### src/rtl/gba_direct_sound_bank.sv
// gba_direct_sound_bank: per-channel 32-bit sample FIFOs, byte sequencers and a saturating stereo mixer
module gba_direct_sound_bank #(
  parameter int NUM_CH = 2,
  parameter int FIFO_DEPTH = 8,
  parameter int OUT_W = 16,
  localparam int LW = $clog2(FIFO_DEPTH) + 1
) (
  input  logic                     gba_clk,
  input  logic                     reset,
  input  logic [1:0]               timer_ovf,
  input  logic [NUM_CH-1:0]        fifo_we,
  input  logic [31:0]              fifo_wdata,
  input  logic [NUM_CH-1:0]        fifo_clr,
  input  logic [NUM_CH-1:0]        ch_timer_sel,
  input  logic [NUM_CH-1:0]        ch_full_vol,
  input  logic [NUM_CH-1:0]        ch_en_l,
  input  logic [NUM_CH-1:0]        ch_en_r,
  input  logic                     master_en,
  output logic [NUM_CH-1:0]        sound_req,
  output logic [NUM_CH*LW-1:0]     fifo_level,
  output logic signed [OUT_W-1:0]  out_l,
  output logic signed [OUT_W-1:0]  out_r,
  output logic                     out_valid
);
  localparam int AW = $clog2(FIFO_DEPTH);
  localparam int SW = OUT_W + $clog2(NUM_CH) + 1;
  localparam logic signed [SW-1:0] MAXV = {{(SW-OUT_W+1){1'b0}}, {(OUT_W-1){1'b1}}};
  localparam logic signed [SW-1:0] MINV = ~MAXV;
  typedef enum logic {EMPTY, LOADED} state_t;
  logic [NUM_CH*8-1:0] samples;
  logic [NUM_CH-1:0] upd;
  genvar n;
  for (n = 0; n < NUM_CH; n++) begin : g_ch
    logic [31:0] mem [FIFO_DEPTH];
    logic [AW-1:0] wp, rp;
    logic [LW-1:0] level, nlevel;
    logic [31:0] word;
    logic [1:0] idx;
    logic signed [7:0] smp;
    logic req, chg, clr, tick, pop, wr;
    state_t st;
    always_comb begin
      clr = fifo_clr[n] | ~master_en;
      tick = timer_ovf[ch_timer_sel[n]];
      pop = st == EMPTY && level != '0;
      wr = fifo_we[n] && (level < LW'(FIFO_DEPTH) || pop);
      nlevel = level + LW'(wr) - LW'(pop);
    end
    // storage is never reset; the pointers alone define its contents
    always_ff @(posedge gba_clk)
      if (wr) mem[wp] <= fifo_wdata;
    always_ff @(posedge gba_clk or posedge reset)
      if (reset) begin
        wp <= '0;
        rp <= '0;
        level <= '0;
        word <= '0;
        idx <= '0;
        smp <= '0;
        req <= 1'b0;
        chg <= 1'b0;
        st <= EMPTY;
      end else if (clr) begin
        wp <= '0;
        rp <= '0;
        level <= '0;
        idx <= '0;
        smp <= '0;
        req <= 1'b0;
        chg <= master_en;
        st <= EMPTY;
      end else begin
        wp <= wp + AW'(wr);
        rp <= rp + AW'(pop);
        level <= nlevel;
        req <= pop && nlevel <= LW'(FIFO_DEPTH / 2);
        chg <= st == LOADED && tick;
        if (pop) begin
          word <= mem[rp];
          idx <= '0;
          st <= LOADED;
        end else if (st == LOADED && tick) begin
          smp <= word[8*idx +: 8];
          idx <= idx + 2'd1;
          if (idx == 2'd3) st <= EMPTY;
        end
      end
    assign samples[8*n +: 8] = smp;
    assign upd[n] = chg;
    assign sound_req[n] = req;
    assign fifo_level[LW*n +: LW] = level;
  end
  logic signed [SW-1:0] sum_l, sum_r, c;
  always_comb begin
    sum_l = '0;
    sum_r = '0;
    c = '0;
    for (int i = 0; i < NUM_CH; i++) begin
      c = SW'(signed'(samples[8*i +: 8])) <<< (ch_full_vol[i] ? OUT_W - 9 : OUT_W - 10);
      sum_l = sum_l + (ch_en_l[i] ? c : '0);
      sum_r = sum_r + (ch_en_r[i] ? c : '0);
    end
  end
  function automatic logic signed [OUT_W-1:0] sat(input logic signed [SW-1:0] v);
    return v > MAXV ? OUT_W'(MAXV) : v < MINV ? OUT_W'(MINV) : OUT_W'(v);
  endfunction
  always_ff @(posedge gba_clk or posedge reset)
    if (reset) begin
      out_l <= '0;
      out_r <= '0;
      out_valid <= 1'b0;
    end else if (!master_en) begin
      out_l <= '0;
      out_r <= '0;
      out_valid <= 1'b0;
    end else begin
      out_valid <= |upd;
      if (|upd) begin
        out_l <= sat(sum_l);
        out_r <= sat(sum_r);
      end
    end
endmodule
### config.mk
export PLATFORM = ihp-sg13g2
export DESIGN_NAME = gba_direct_sound_bank
export DESIGN_NICKNAME = d
export VERILOG_FILES = /design/src/rtl/gba_direct_sound_bank.sv
export SDC_FILE = /design/constraint.sdc
export NUM_CORES = 1
export LEC_CHECK = 0
export ABC_AREA = 0
export BUFFER_PORTS_ARGS = -buffer_cell sg13g2_buf_2
export CAP_MARGIN = 25
export CORE_ASPECT_RATIO = 1.5
export CORE_UTILIZATION = 30
export DETAILED_ROUTE_END_ITERATION = 8
export PLACE_DENSITY = 0.55
export SLEW_MARGIN = 10
export SYNTH_ARGS = -nofsm -noshare
export SYNTH_HDL_FRONTEND = slang
export SYNTH_SLANG_ARGS = --single-unit
### constraint.sdc
create_clock -name gba_clk -period 4.1 [get_ports gba_clk]
set_input_delay 1.23 -clock gba_clk [delete_from_list [all_inputs] [get_ports gba_clk]]
set_output_delay 1.23 -clock gba_clk [all_outputs]
set_load 0.005 [all_outputs]
======== Yosys cells after proc, flatten, opt, wreduce, memory -nomap -nowiden ========
Memory sizes are Yosys's and may differ from the RTL's. A register that Yosys moved wholly into a read port is not among the register bits.
Index checks and enable logic that the tools add are counted.
word-level totals
  bits in registers ....................... 79
  RAM bits ................................ 512
  bits of input ports ..................... 49
  logic and storage cells ................. 137
  memories ................................ 2
memories
  name         depth  width  rd ports  clocked after Yosys merged registers in  write ports  RTL line  text
  g_ch[0].mem  8      32     1         1                                        1            34        logic [31:0] mem [FIFO_DEPTH];
  g_ch[1].mem  8      32     1         1                                        1            34
cells by class
  add/sub/neg operators ................... 12
  order comparisons ....................... 10
  equality and inequality tests ........... 5
  shift-type cells ........................ 4
  muxes and demuxes ....................... 53
  bitwise gates (word level) .............. 7
  reductions and logical operators ........ 25
operator list
  operator              count
  $mux 16               8
  $mux 18               4
  $shiftx 32x6->8       2
  $mux 8                6
  $add 18x18->18        2
  $gt 18x16->1 const B  2
  $lt 18x16->1 const B  2
  $sshl 8x3->18         2
  $mux 1                23
  $add 3x1->3           4
  $mux 2                6
  $mux 3                4
  $reduce_and 2->1      6
  $reduce_bool 3->1     4
  $add 4x1->4           2
  $le 4x3->1 const B    2
  $logic_and 1x1->1     8
  $lt 4x4->1 const B    2
  $mux 4                2
  $reduce_bool 4->1     2
  $sub 4x1->4           2
  $not 1->1             5
  $add 2x1->2 const B   2
  $eq 2x2->1 const B    2
  7 further kinds       12

======== Depth between registers and ports, before layout ========
Gate-level depths: netlist of the first run.
  depth after elaboration ................. 9
  depth in mapped cells ................... 11
  depth with buffers taken out ............ 7

======== Worst setup path after synthesis of the first run ========
OpenSTA, ideal clock, no wires.
  kind .................................... input-to-reg
  start point ............................. in ch_en_r[1]
  end point ............................... reg out_r[14]
  library setup time ...................... 118 ps
  arrival time ............................ 2,353 ps
  path slack .............................. 1,629 ps
  stages on the path ...................... 10
  buffers on the path ..................... 3
  cells stage by stage .................... buf_16 > and2_2 > buf_8 > nand3_1 > o21ai_1 > nand3_1 > buf_4 > a221oi_1 > mux2_1 > nand3_1
on the way
  cells in the longest elaborated chain, start to end .. 7
  elaborated cells on any way between the ends .. 8
RTL lines
  item                  RTL line  text
  start, declared       17        input logic [NUM_CH-1:0] ch_en_r,
  $mux 18 (*)           101       sum_r = sum_r + (ch_en_r[i] ? c : '0);
  $add 18x18->18 (*)    101
  $lt 18x16->1          105       return v > MAXV ? OUT_W'(MAXV) : v < MINV ? OUT_W'(MINV) : OUT_W'(v);
  $mux 16               105
  $mux 16 (*)           105
  $mux 16 (*)           118       if (|upd) begin
  $mux 16 (*)           112       end else if (!master_en) begin
  end signal, assigned  120       out_r <= sat(sum_r);
  end, declared         22        output logic signed [OUT_W-1:0] out_r,
Mark *: on every way between the ends. The rest lies on a longest branch, timed or not. The select of a mux whose other input is x is not followed.
A chain may end at the register's enable or synchronous reset.

======== Final worst setup path of the first run ========
  start point ............................. in fifo_we[0]
  end point ............................... mem g_ch[0].mem[6][16]
on the way
  cells in the longest elaborated chain, start to end .. 3
RTL lines
  item                          RTL line  text
  start, declared               11        input logic [NUM_CH-1:0] fifo_we,
  $logic_and 1x1->1             46        wr = fifo_we[n] && (level < LW'(FIFO_DEPTH) || pop);
  $mux 1                        51        if (wr) mem[wp] <= fifo_wdata;
  $mux 1 (not written as such)  51
  end, declared                 34
Every way passes these cells.

==> impl_metrics.json, run 1 <==
{
  "crit_path_start_kind": "input pin",
  "place_area_um2": 59200,
  "finalCriticalPeriod_ps": 2690,
  "ir_drop_v": 0.00456,
  "cap_violations": 0,
  "cellPowerDensity_nw_per_um2": 257,
  "netlist.top_cell.by_area": "dfrbpq_1",
  "clock_latency_ps": 350,
  "htree_levels": 4,
  "cts_tree": "done",
  "overflow": 0,
  "cts_post_setup_buffers_inserted": 0,
  "r2r_cells": 6,
  "timing.final.ws_setup_ps": 1410,
  "finalNonFillerCells": 2973,
  "synth_seq_area_share_pct": 57.4,
  "wl_metal3_um": 40800,
  "grtUsageTotal_pct": 6.14,
  "start_util_pct": 30.2,
  "cp-end-kind": "register",
  "syn_area_per_cell_um2": 24.3,
  "dr_wl_metal4_um": 814,
  "swShare_pct": 16.1,
  "row_count": 138,
  "ioPinCount": 92,
  "wl_per_cell_um": 34.0,
  "synthFlopType": "dfrbpq_1",
  "final_nets": 3008,
  "finalSetupViolations": 0,
  "regArea_um2": 31500,
  "placement.io_buffers": 79,
  "hold_viol": 0,
  "synthTopCellsByArea": "dfrbpq_1 (57%), mux2_1 (18%), mux4_1 (10%), buf_1 (2.8%), a21oi_1 (2.7%)",
  "path_max_fanout": 8,
  "p_int_mw": 13.9,
  "skew_ps": 14.8,
  "crit_type": "in -> reg",
  "critical_path_arrival_ps": 2920,
  "pwr-share-seq_pct": 57.5,
  "area_delta_synth_final_pct": 17.1,
  "grt_pass1_vias": 19684,
  "hp-class": "reg -> reg",
  "final_antenna_net_count": 0,
  "synth_cells": 2264,
  "die_y_um": 559,
  "dp_cells": 2859,
  "holdPathStages": 2,
  "num_vias": 17864,
  "routabilityCongestion": 0.452,
  "n_antenna_cell": 0,
  "clkSinkCount": 643,
  "drive_above_1_share_pct": 7.27,
  "drc": 0,
  "multi_input_area_um2": 21000,
  "routed_wl_um": 101000,
  "grt_pass1_wl_um": 151000,
  "slew_headroom_pct": 70.0,
  "cts_buffers": 98,
  "drt_first_pass_iters": 4,
  "status": "finished, violations left",
  "mostFrequentLayoutCells": "dfrbpq_1 (643), mux2_1 (533), tiehi (512)",
  "cts_hold_buf": 0,
  "worstMarginPinSlew_ps": 753,
  "die-area_um2": 215000,
  "root_buffer": "buf_16",
  "pre_cts_slack_ps": 1050,
  "synth.ff_latch_count": 643,
  "p_leak_nw": 7760,
  "drv_fanout": 1,
  "cts_resized": 0,
  "clock_power_share_pct": 36.3,
  "synthDominantCellAreaShare_pct": 57.4,
  "n_fill_cell": 11142,
  "taps": 0,
  "core_um2": 182000,
  "required_ps": 4330,
  "layout_commonest_cell": "dfrbpq_1",
  "die-width_um": 384,
  "failed_checks": "fanout limit",
  "synth_cell_types": 34,
  "clock_path_buffers": 3,
  "wl_metal2_um": 59300,
  "period_share_pct": 65.6,
  "fin_tns_setup_ps": 0,
  "via_per_inst": 6.01,
  "grt_antenna_before_repair": 0,
  "total_power_mw": 16.5,
  "drt-initial-drc-count": 658,
  "fin_area_um2": 64300,
  "synthesis.area_um2": 54900,
  "yosysWarnings": 1,
  "slew_violations": 0,
  "max_freq_mhz": 372,
  "clkTransAtPathRegs_ps": 20,
  "pwr-share-comb_pct": 6.2,
  "rsz0062_at_grt": "no",
  "switchingPower_mw": 2.66,
  "hpwlAfterDp_um": 77200,
  "grt_max_degree": 17
}
metal layers:
metal	share of wire, %	global-route usage [%]	up-vias
Metal1	-	-	9564
Metal2	59	16.2	8202
Metal3	40	9.04	98
Metal4	0.81	0.00777	0
Metal5	0	0	-
power by group through the flow:
stage,clock network (mW),registers [mW],logic (mW)
CTS,6.08,9.53,1.04
global route,6.29,9.57,1.15
finish,6.00,9.52,1.03
global placement,0,9.59,1.02
detailed placement,0,9.59,1.03
floorplan,0,9.48,0.810
critical path: stages:
cell     delay, ps
buf_2           80
inv_1           60
a21oi_1        260
nor2b_1        230
nand3_1        460
buf_4          220
buf_1          190
mux2_1         180
synthesized netlist by cell type, types with 3 or more instances:
| cell | count |
|---|---|
| nand4_1 | 4 |
| buf_8 | 4 |
| inv_1 | 11 |
| dfrbpq_1 | 643 |
| nand3_1 | 18 |
| mux4_1 | 144 |
| nand3b_1 | 4 |
| a221oi_1 | 6 |
| nand2b_1 | 16 |
| a22oi_1 | 12 |
| nor2_1 | 106 |
| mux2_1 | 533 |
| o21ai_1 | 43 |
| xor2_1 | 24 |
| a21oi_1 | 166 |
| and2_1 | 12 |
| nand2_1 | 114 |
| buf_4 | 4 |
| nor3_1 | 11 |
| nor2b_1 | 77 |
| buf_2 | 60 |
| and3_1 | 6 |
| buf_1 | 210 |
| nor4_1 | 3 |
| xnor2_1 | 19 |
flip-flops by register name, summed over array words and instances (netlist names):
name,flops
g_ch.chg,2
g_ch.idx,4
g_ch.level,8
g_ch.mem,512
g_ch.req,2
g_ch.rp,6
g_ch.smp,16
g_ch.st,2
g_ch.word,64
g_ch.wp,6
out_l,10
out_r,10
out_valid,1
kinds of logic after synthesis:
group,after synthesis,synth area share (%)
other,2,0.0264
flip-flops,643,57.4
XOR/XNOR,43,1.14
AO/OA/AOI/OAI,228,3.87
AND/OR/NAND/NOR,380,5.69
multiplexers,677,27.6
buffers and inverters,291,4.32
path summary, 6_finish.rpt:
check,startpoint,slack (ps),to
max in group asynchronous,reset,2000,g_ch[0].word[27]
min in group asynchronous,reset,1280,g_ch[0].level[2]
max reg2reg,g_ch[0].rp[2],1990,g_ch[0].word[8]
min,out_r[9],280,out_r[9]
max,fifo_we[0],1410,g_ch[0].mem[6][16]
min reg2reg,out_r[9],280,out_r[9]
final cells by class:
cell class                      count  area share (%)
Clock buffer                      114            8.04
Inverter                           11          0.0931
Multi-Input combinational cell   1328            32.7
Sequential cell                   643            49.0
Tie cell                          524            5.91
Timing Repair Buffer              353            4.30
stage by stage:
step	hold WS, ps	util, %
final	278	35.3
after global routing	299	35.3
after CTS	283	35.3
after detailed placement	275	32.5
after global placement	271	32.5
after floorplan	270	-
(Power assumes the default switching activity.)
==> run 2: changes to the inputs <==
- PLACE_DENSITY: 0.55 -> 0.57
- clock period: 4.1 -> 2.34 ns (I/O delays scaled with it)
==> run 2 against run 1 <==
Against the previous run: the flow still finishes with violations (fanout limit); via count is 1.8% higher; sequential cell count stayed put; largest power group unchanged; cell count is 1.5% higher; combinational power is 73% higher; critical path type unchanged.
==> impl_metrics.json, run 2 (same netlist as run 1, synthesis figures left out) <==
{
  "cts_post_setup_buffers_inserted": 0,
  "cpMaxStageDelayCell": "mux2_1",
  "row_count": 138,
  "largest_registers": "g_ch.mem: 512 flops, g_ch.word: 64 flops, g_ch.smp: 16 flops",
  "regArea_um2": 31500,
  "n_fill_cell": 11194,
  "status": "finished, violations left",
  "final_nets": 3053,
  "grt_pass1_wl_um": 150000,
  "path_cells": "buf_2 -> buf_1 -> mux2_1 -> buf_1 -> and2_1 -> a21o_1 -> a22oi_1 -> o21ai_1 -> mux2_1 -> nand3_1",
  "final_antenna_net_count": 0,
  "crit_type": "in -> reg",
  "failed_checks": "fanout limit",
  "cts_hold_buf": 0,
  "path_max_fanout": 7,
  "max_flop_register": "g_ch.mem",
  "drt_first_pass_iters": 4,
  "cts_buffers": 98,
  "n_antenna_cell": 0,
  "drive_above_1_share_pct": 8.85,
  "top_layer": "Metal5",
  "grt_antenna_before_repair": 0,
  "rsz0062_at_grt": "no",
  "clock_latency_ps": 350,
  "fin_tns_setup_ps": 0,
  "r2r_cells": 6,
  "die_y_um": 559,
  "reg2reg_slack_ps": 680,
  "num_vias": 18185,
  "placement.io_buffers": 79,
  "root_buffer": "buf_16",
  "wl_metal2_um": 59100,
  "routed_wl_um": 101000,
  "area_delta_synth_final_pct": 18.2,
  "cts_resized": 0,
  "slew_violations": 0,
  "start_util_pct": 30.2,
  "period_share_pct": 79.9,
  "grt_max_degree": 17,
  "clkTransAtPathRegs_ps": 30,
  "max_freq_mhz": 535,
  "holdPathStages": 2,
  "layout_commonest_cell": "dfrbpq_1",
  "skew_ps": 25.0,
  "worstMarginPinSlew_ps": 404,
  "drc": 0,
  "hold_viol": 0,
  "ir_drop_v": 0.0262,
  "core_um2": 182000,
  "multi_input_area_um2": 21000,
  "slew_headroom_pct": 83.9,
  "overflow": 0,
  "grt_pass1_vias": 19662,
  "finalSetupViolations": 0,
  "wl_per_cell_um": 33.4,
  "clock_path_buffers": 3,
  "largest_reg_flops": 512,
  "finalCriticalPeriod_ps": 1870,
  "clkSinkCount": 643,
  "taps": 0,
  "cp_slowest_stage_delay_ps": 230,
  "hold_slack_ps": 279,
  "required_ps": 2550,
  "grtUsageTotal_pct": 6.08,
  "cts_tree": "done",
  "crit_path_start_kind": "input pin",
  "p_leak_nw": 7720,
  "die-width_um": 384,
  "ioPinCount": 92,
  "dr_wl_metal4_um": 1110,
  "routabilityCongestion": 0.453,
  "final_util_pct": 35.7,
  "cp-end-kind": "register",
  "hp-class": "reg -> reg",
  "hpwlAfterDp_um": 76900,
  "via_per_inst": 6.03,
  "die-area_um2": 215000,
  "drv_fanout": 1,
  "critical_path_arrival_ps": 2080,
  "drt-initial-drc-count": 895,
  "mostFrequentLayoutCells": "dfrbpq_1 (643), mux2_1 (533), tiehi (512)",
  "cellPowerDensity_nw_per_um2": 447,
  "htree_levels": 4,
  "wl_metal3_um": 40600,
  "cap_violations": 0
}
[run 2: changes by cell type in the layout (fill, tap and decap cells not counted)]
| cell | change |
|---|---|
| buf_8 | +5 |
| buf_2 | +28 |
| buf_4 | +17 |
| inv_2 | +1 |
| inv_1 | -1 |
| buf_1 | -5 |
[run 2: path summary, 6_finish.rpt]
check | from | endpoint
setup / recovery | ch_full_vol[0] | out_r[14]
hold / removal | out_r[9] | out_r[9]
setup reg to reg | g_ch[0].rp[2] | g_ch[0].word[27]
hold reg to reg | out_r[9] | out_r[9]
max in group asynchronous | reset | g_ch[1].wp[0]
min in group asynchronous | reset | g_ch[0].rp[0]
[run 2: per-stage QoR]
step | setup slack [ps] | power [mW] | area [µm²] | instances
after floorplan | 284 | 18.0 | 58700 | 2786
after global placement | 116 | 18.6 | 59700 | 2904
after detailed placement | 129 | 18.6 | 59700 | 2904
after CTS | 526 | 29.1 | 64900 | 3018
after global routing | 375 | 29.8 | 64900 | 3018
final | 469 | 29.0 | 64900 | 3018
[run 2: report_power, final]
group	switching (mW)	total, mW	internal (mW)
registers	0.433	16.7	16.3
clock network	3.47	10.5	7.06
logic	0.763	1.78	1.02
[run 2: final cells by class]
class | count | share of cell area (%)
inverters | 11 | 0.0950
clock buffers | 114 | 7.97
repair buffers | 398 | 5.15
multi-input cells | 1328 | 32.4
flip-flops and latches | 643 | 48.5
tie cells | 524 | 5.86
[run 2: critical path: cells and delay by family]
| family | cells | cell delay (ps) |
|---|---|---|
| buffers and inverters | 3 | 360 |
| multiplexers | 2 | 360 |
| AND/OR/NAND/NOR | 2 | 250 |
| AO/OA/AOI/OAI | 3 | 400 |
[run 2: metal layers]
metal	global-route usage, %	vias to the layer above
Metal1	-	9664
Metal2	16.3	8366
Metal3	8.76	151
Metal4	0	4
Metal5	0	-
==> run 3: changes to the inputs <==
- PLACE_DENSITY: 0.57 -> 0.55
- clock period: 2.34 -> 1.9 ns (I/O delays scaled with it)
==> run 3 against run 2 <==
Against the previous run: the flow still finishes with violations (fanout limit); register-to-register slack worse by 290 ps; wire length up 2.8%; count of clock-buffer cells in the layout unchanged; critical path depth stayed put; clock skew down 4.1 ps; total power is 23% higher; first-iteration DRC count down 23%; via count fell by 0.86%; global-route usage grew 0.20 points; hold slack got worse by 2.8 ps; sequential cell count is the same.
==> impl_metrics.json, run 3 (same netlist as run 1, synthesis figures left out) <==
{
  "root_buffer": "buf_16",
  "p_leak_nw": 7700,
  "cts_post_setup_buffers_inserted": 0,
  "final_antenna_net_count": 0,
  "num_vias": 18029,
  "reg2reg_from": "g_ch[1].smp[0]",
  "n_antenna_cell": 0,
  "clock_path_buffers": 3,
  "overflow": 0,
  "hpwlAfterDp_um": 78500,
  "cap_violations": 0,
  "placement.io_buffers": 79,
  "p_int_mw": 30.0,
  "rsz0062_at_grt": "no",
  "grt_antenna_before_repair": 0,
  "ir_drop_v": 0.00825,
  "finalSetupViolations": 0,
  "pre_cts_slack_ps": -41.3,
  "row_count": 138,
  "start_util_pct": 30.2,
  "swShare_pct": 16.0,
  "slew_violations": 0,
  "final_nets": 3114,
  "drt-initial-drc-count": 693,
  "area_delta_synth_final_pct": 19.7,
  "cts_buffers": 98,
  "drt_first_pass_iters": 5,
  "clock_power_share_pct": 36.3,
  "drv_fanout": 1,
  "htree_levels": 4,
  "mostFrequentLayoutCells": "dfrbpq_1 (643), mux2_1 (533), tiehi (512)",
  "grt_pass1_wl_um": 153000,
  "cts_hold_buf": 0,
  "cts_resized": 0,
  "die-width_um": 384,
  "largest_registers": "g_ch.mem: 512 flops, g_ch.word: 64 flops, g_ch.smp: 16 flops",
  "hp-class": "reg -> reg",
  "drive_above_1_share_pct": 10.1,
  "cts_tree": "done",
  "timing.rr.end": "out_r[13]",
  "clkTransAtPathRegs_ps": 20,
  "crit_path_start_kind": "input pin",
  "drc": 0,
  "skew_ps": 20.9,
  "required_ps": 2110,
  "switchingPower_mw": 5.70,
  "grt_pass1_vias": 19696,
  "period_share_pct": 85.0,
  "status": "finished, violations left",
  "cellPowerDensity_nw_per_um2": 543,
  "routed_wl_um": 104000,
  "holdPathStages": 2,
  "r2r_cells": 8,
  "multi_input_area_um2": 21000,
  "die_y_um": 559,
  "crit_type": "in -> reg",
  "wl_per_cell_um": 33.7,
  "core_um2": 182000,
  "failed_checks": "fanout limit",
  "worstMarginPinSlew_ps": 417,
  "pwr-share-seq_pct": 57.5,
  "slew_headroom_pct": 83.4,
  "hold_slack_ps": 276,
  "cp-end-kind": "register",
  "taps": 0,
  "clkSinkCount": 643,
  "clock_latency_ps": 350,
  "pwr-share-comb_pct": 6.2,
  "regArea_um2": 31500,
  "path_max_fanout": 8,
  "hold_path_end": "out_l[11]",
  "via_per_inst": 5.86,
  "critical_path_arrival_ps": 1830,
  "hold_viol": 0,
  "hp-start": "out_l[11]",
  "layout_commonest_cell": "dfrbpq_1",
  "die-area_um2": 215000,
  "finalCriticalPeriod_ps": 1620,
  "max_freq_mhz": 619,
  "routabilityCongestion": 0.454,
  "largest_reg_flops": 512,
  "grtUsageTotal_pct": 6.28,
  "n_fill_cell": 11086,
  "grt_max_degree": 17,
  "reg2reg_slack_ps": 390,
  "max_flop_register": "g_ch.mem",
  "ioPinCount": 92,
  "timing.final.ws_setup_ps": 284
}
run 3: power groups by stage:
stage	clock network, mW	registers (mW)	logic, mW
6_report	12.9	20.5	2.23
5_1_grt	13.6	20.6	2.47
4_1_cts	13.1	20.5	2.25
3_5_place_dp	0	20.7	2.24
3_3_place_gp	0	20.7	2.22
2_1_floorplan	0	20.4	1.75
run 3: worst max-delay path by stage:
stage | to | slack (ps) | from | cells after the start
global placement | out_l[14] | -30 | ch_full_vol[1] | 10
CTS | g_ch[0].word[7] | 350 | g_ch[0].rp[2] | 5
floorplan | out_r[14] | 90 | ch_en_r[1] | 10
global route | out_r[13] | 220 | g_ch[1].smp[0] | 8
finish | out_r[14] | 280 | ch_full_vol[1] | 10
detailed placement | out_r[13] | -40 | ch_full_vol[1] | 10
run 3: area by class of cell:
class                      instances  area share [%]
sequential                       643            47.9
tie                              524            5.79
inverter                          11          0.0994
clock buffer                     114            7.87
timing repair buffer             459            6.31
multi-input combinational       1328            32.0
run 3: worst max-delay path, stage by stage:
cell and delay, ps:
buf_2 120, buf_1 100, mux2_1 180, buf_1 170, or2_1 130, a21o_1 150
a22oi_1 90, o21ai_1 140, mux2_1 130, nand3_1 70
run 3: routing by layer:
layer / up-vias / wire (µm) / share of wire [%] / GRT usage, %
Metal2: 8186 / 60100 / 58 / 16.2
Metal1: 9761 / - / - / -
Metal3: 82 / 42900 / 41 / 9.47
Metal4: 0 / 730 / 0.70 / 0.0602
Metal5: - / 0 / 0 / 0
run 3: stage by stage:
step	utilization [%]	setup TNS, ps	std cells	cell area [µm²]	power, mW
after global routing	36.1	0	3079	65700	36.7
after floorplan	-	0	2786	58700	22.2
after CTS	36.1	0	3079	65700	35.9
final	36.1	0	3079	65700	35.7
after global placement	33.3	-57.6	2965	60500	22.9
after detailed placement	33.3	-105	2965	60500	22.9
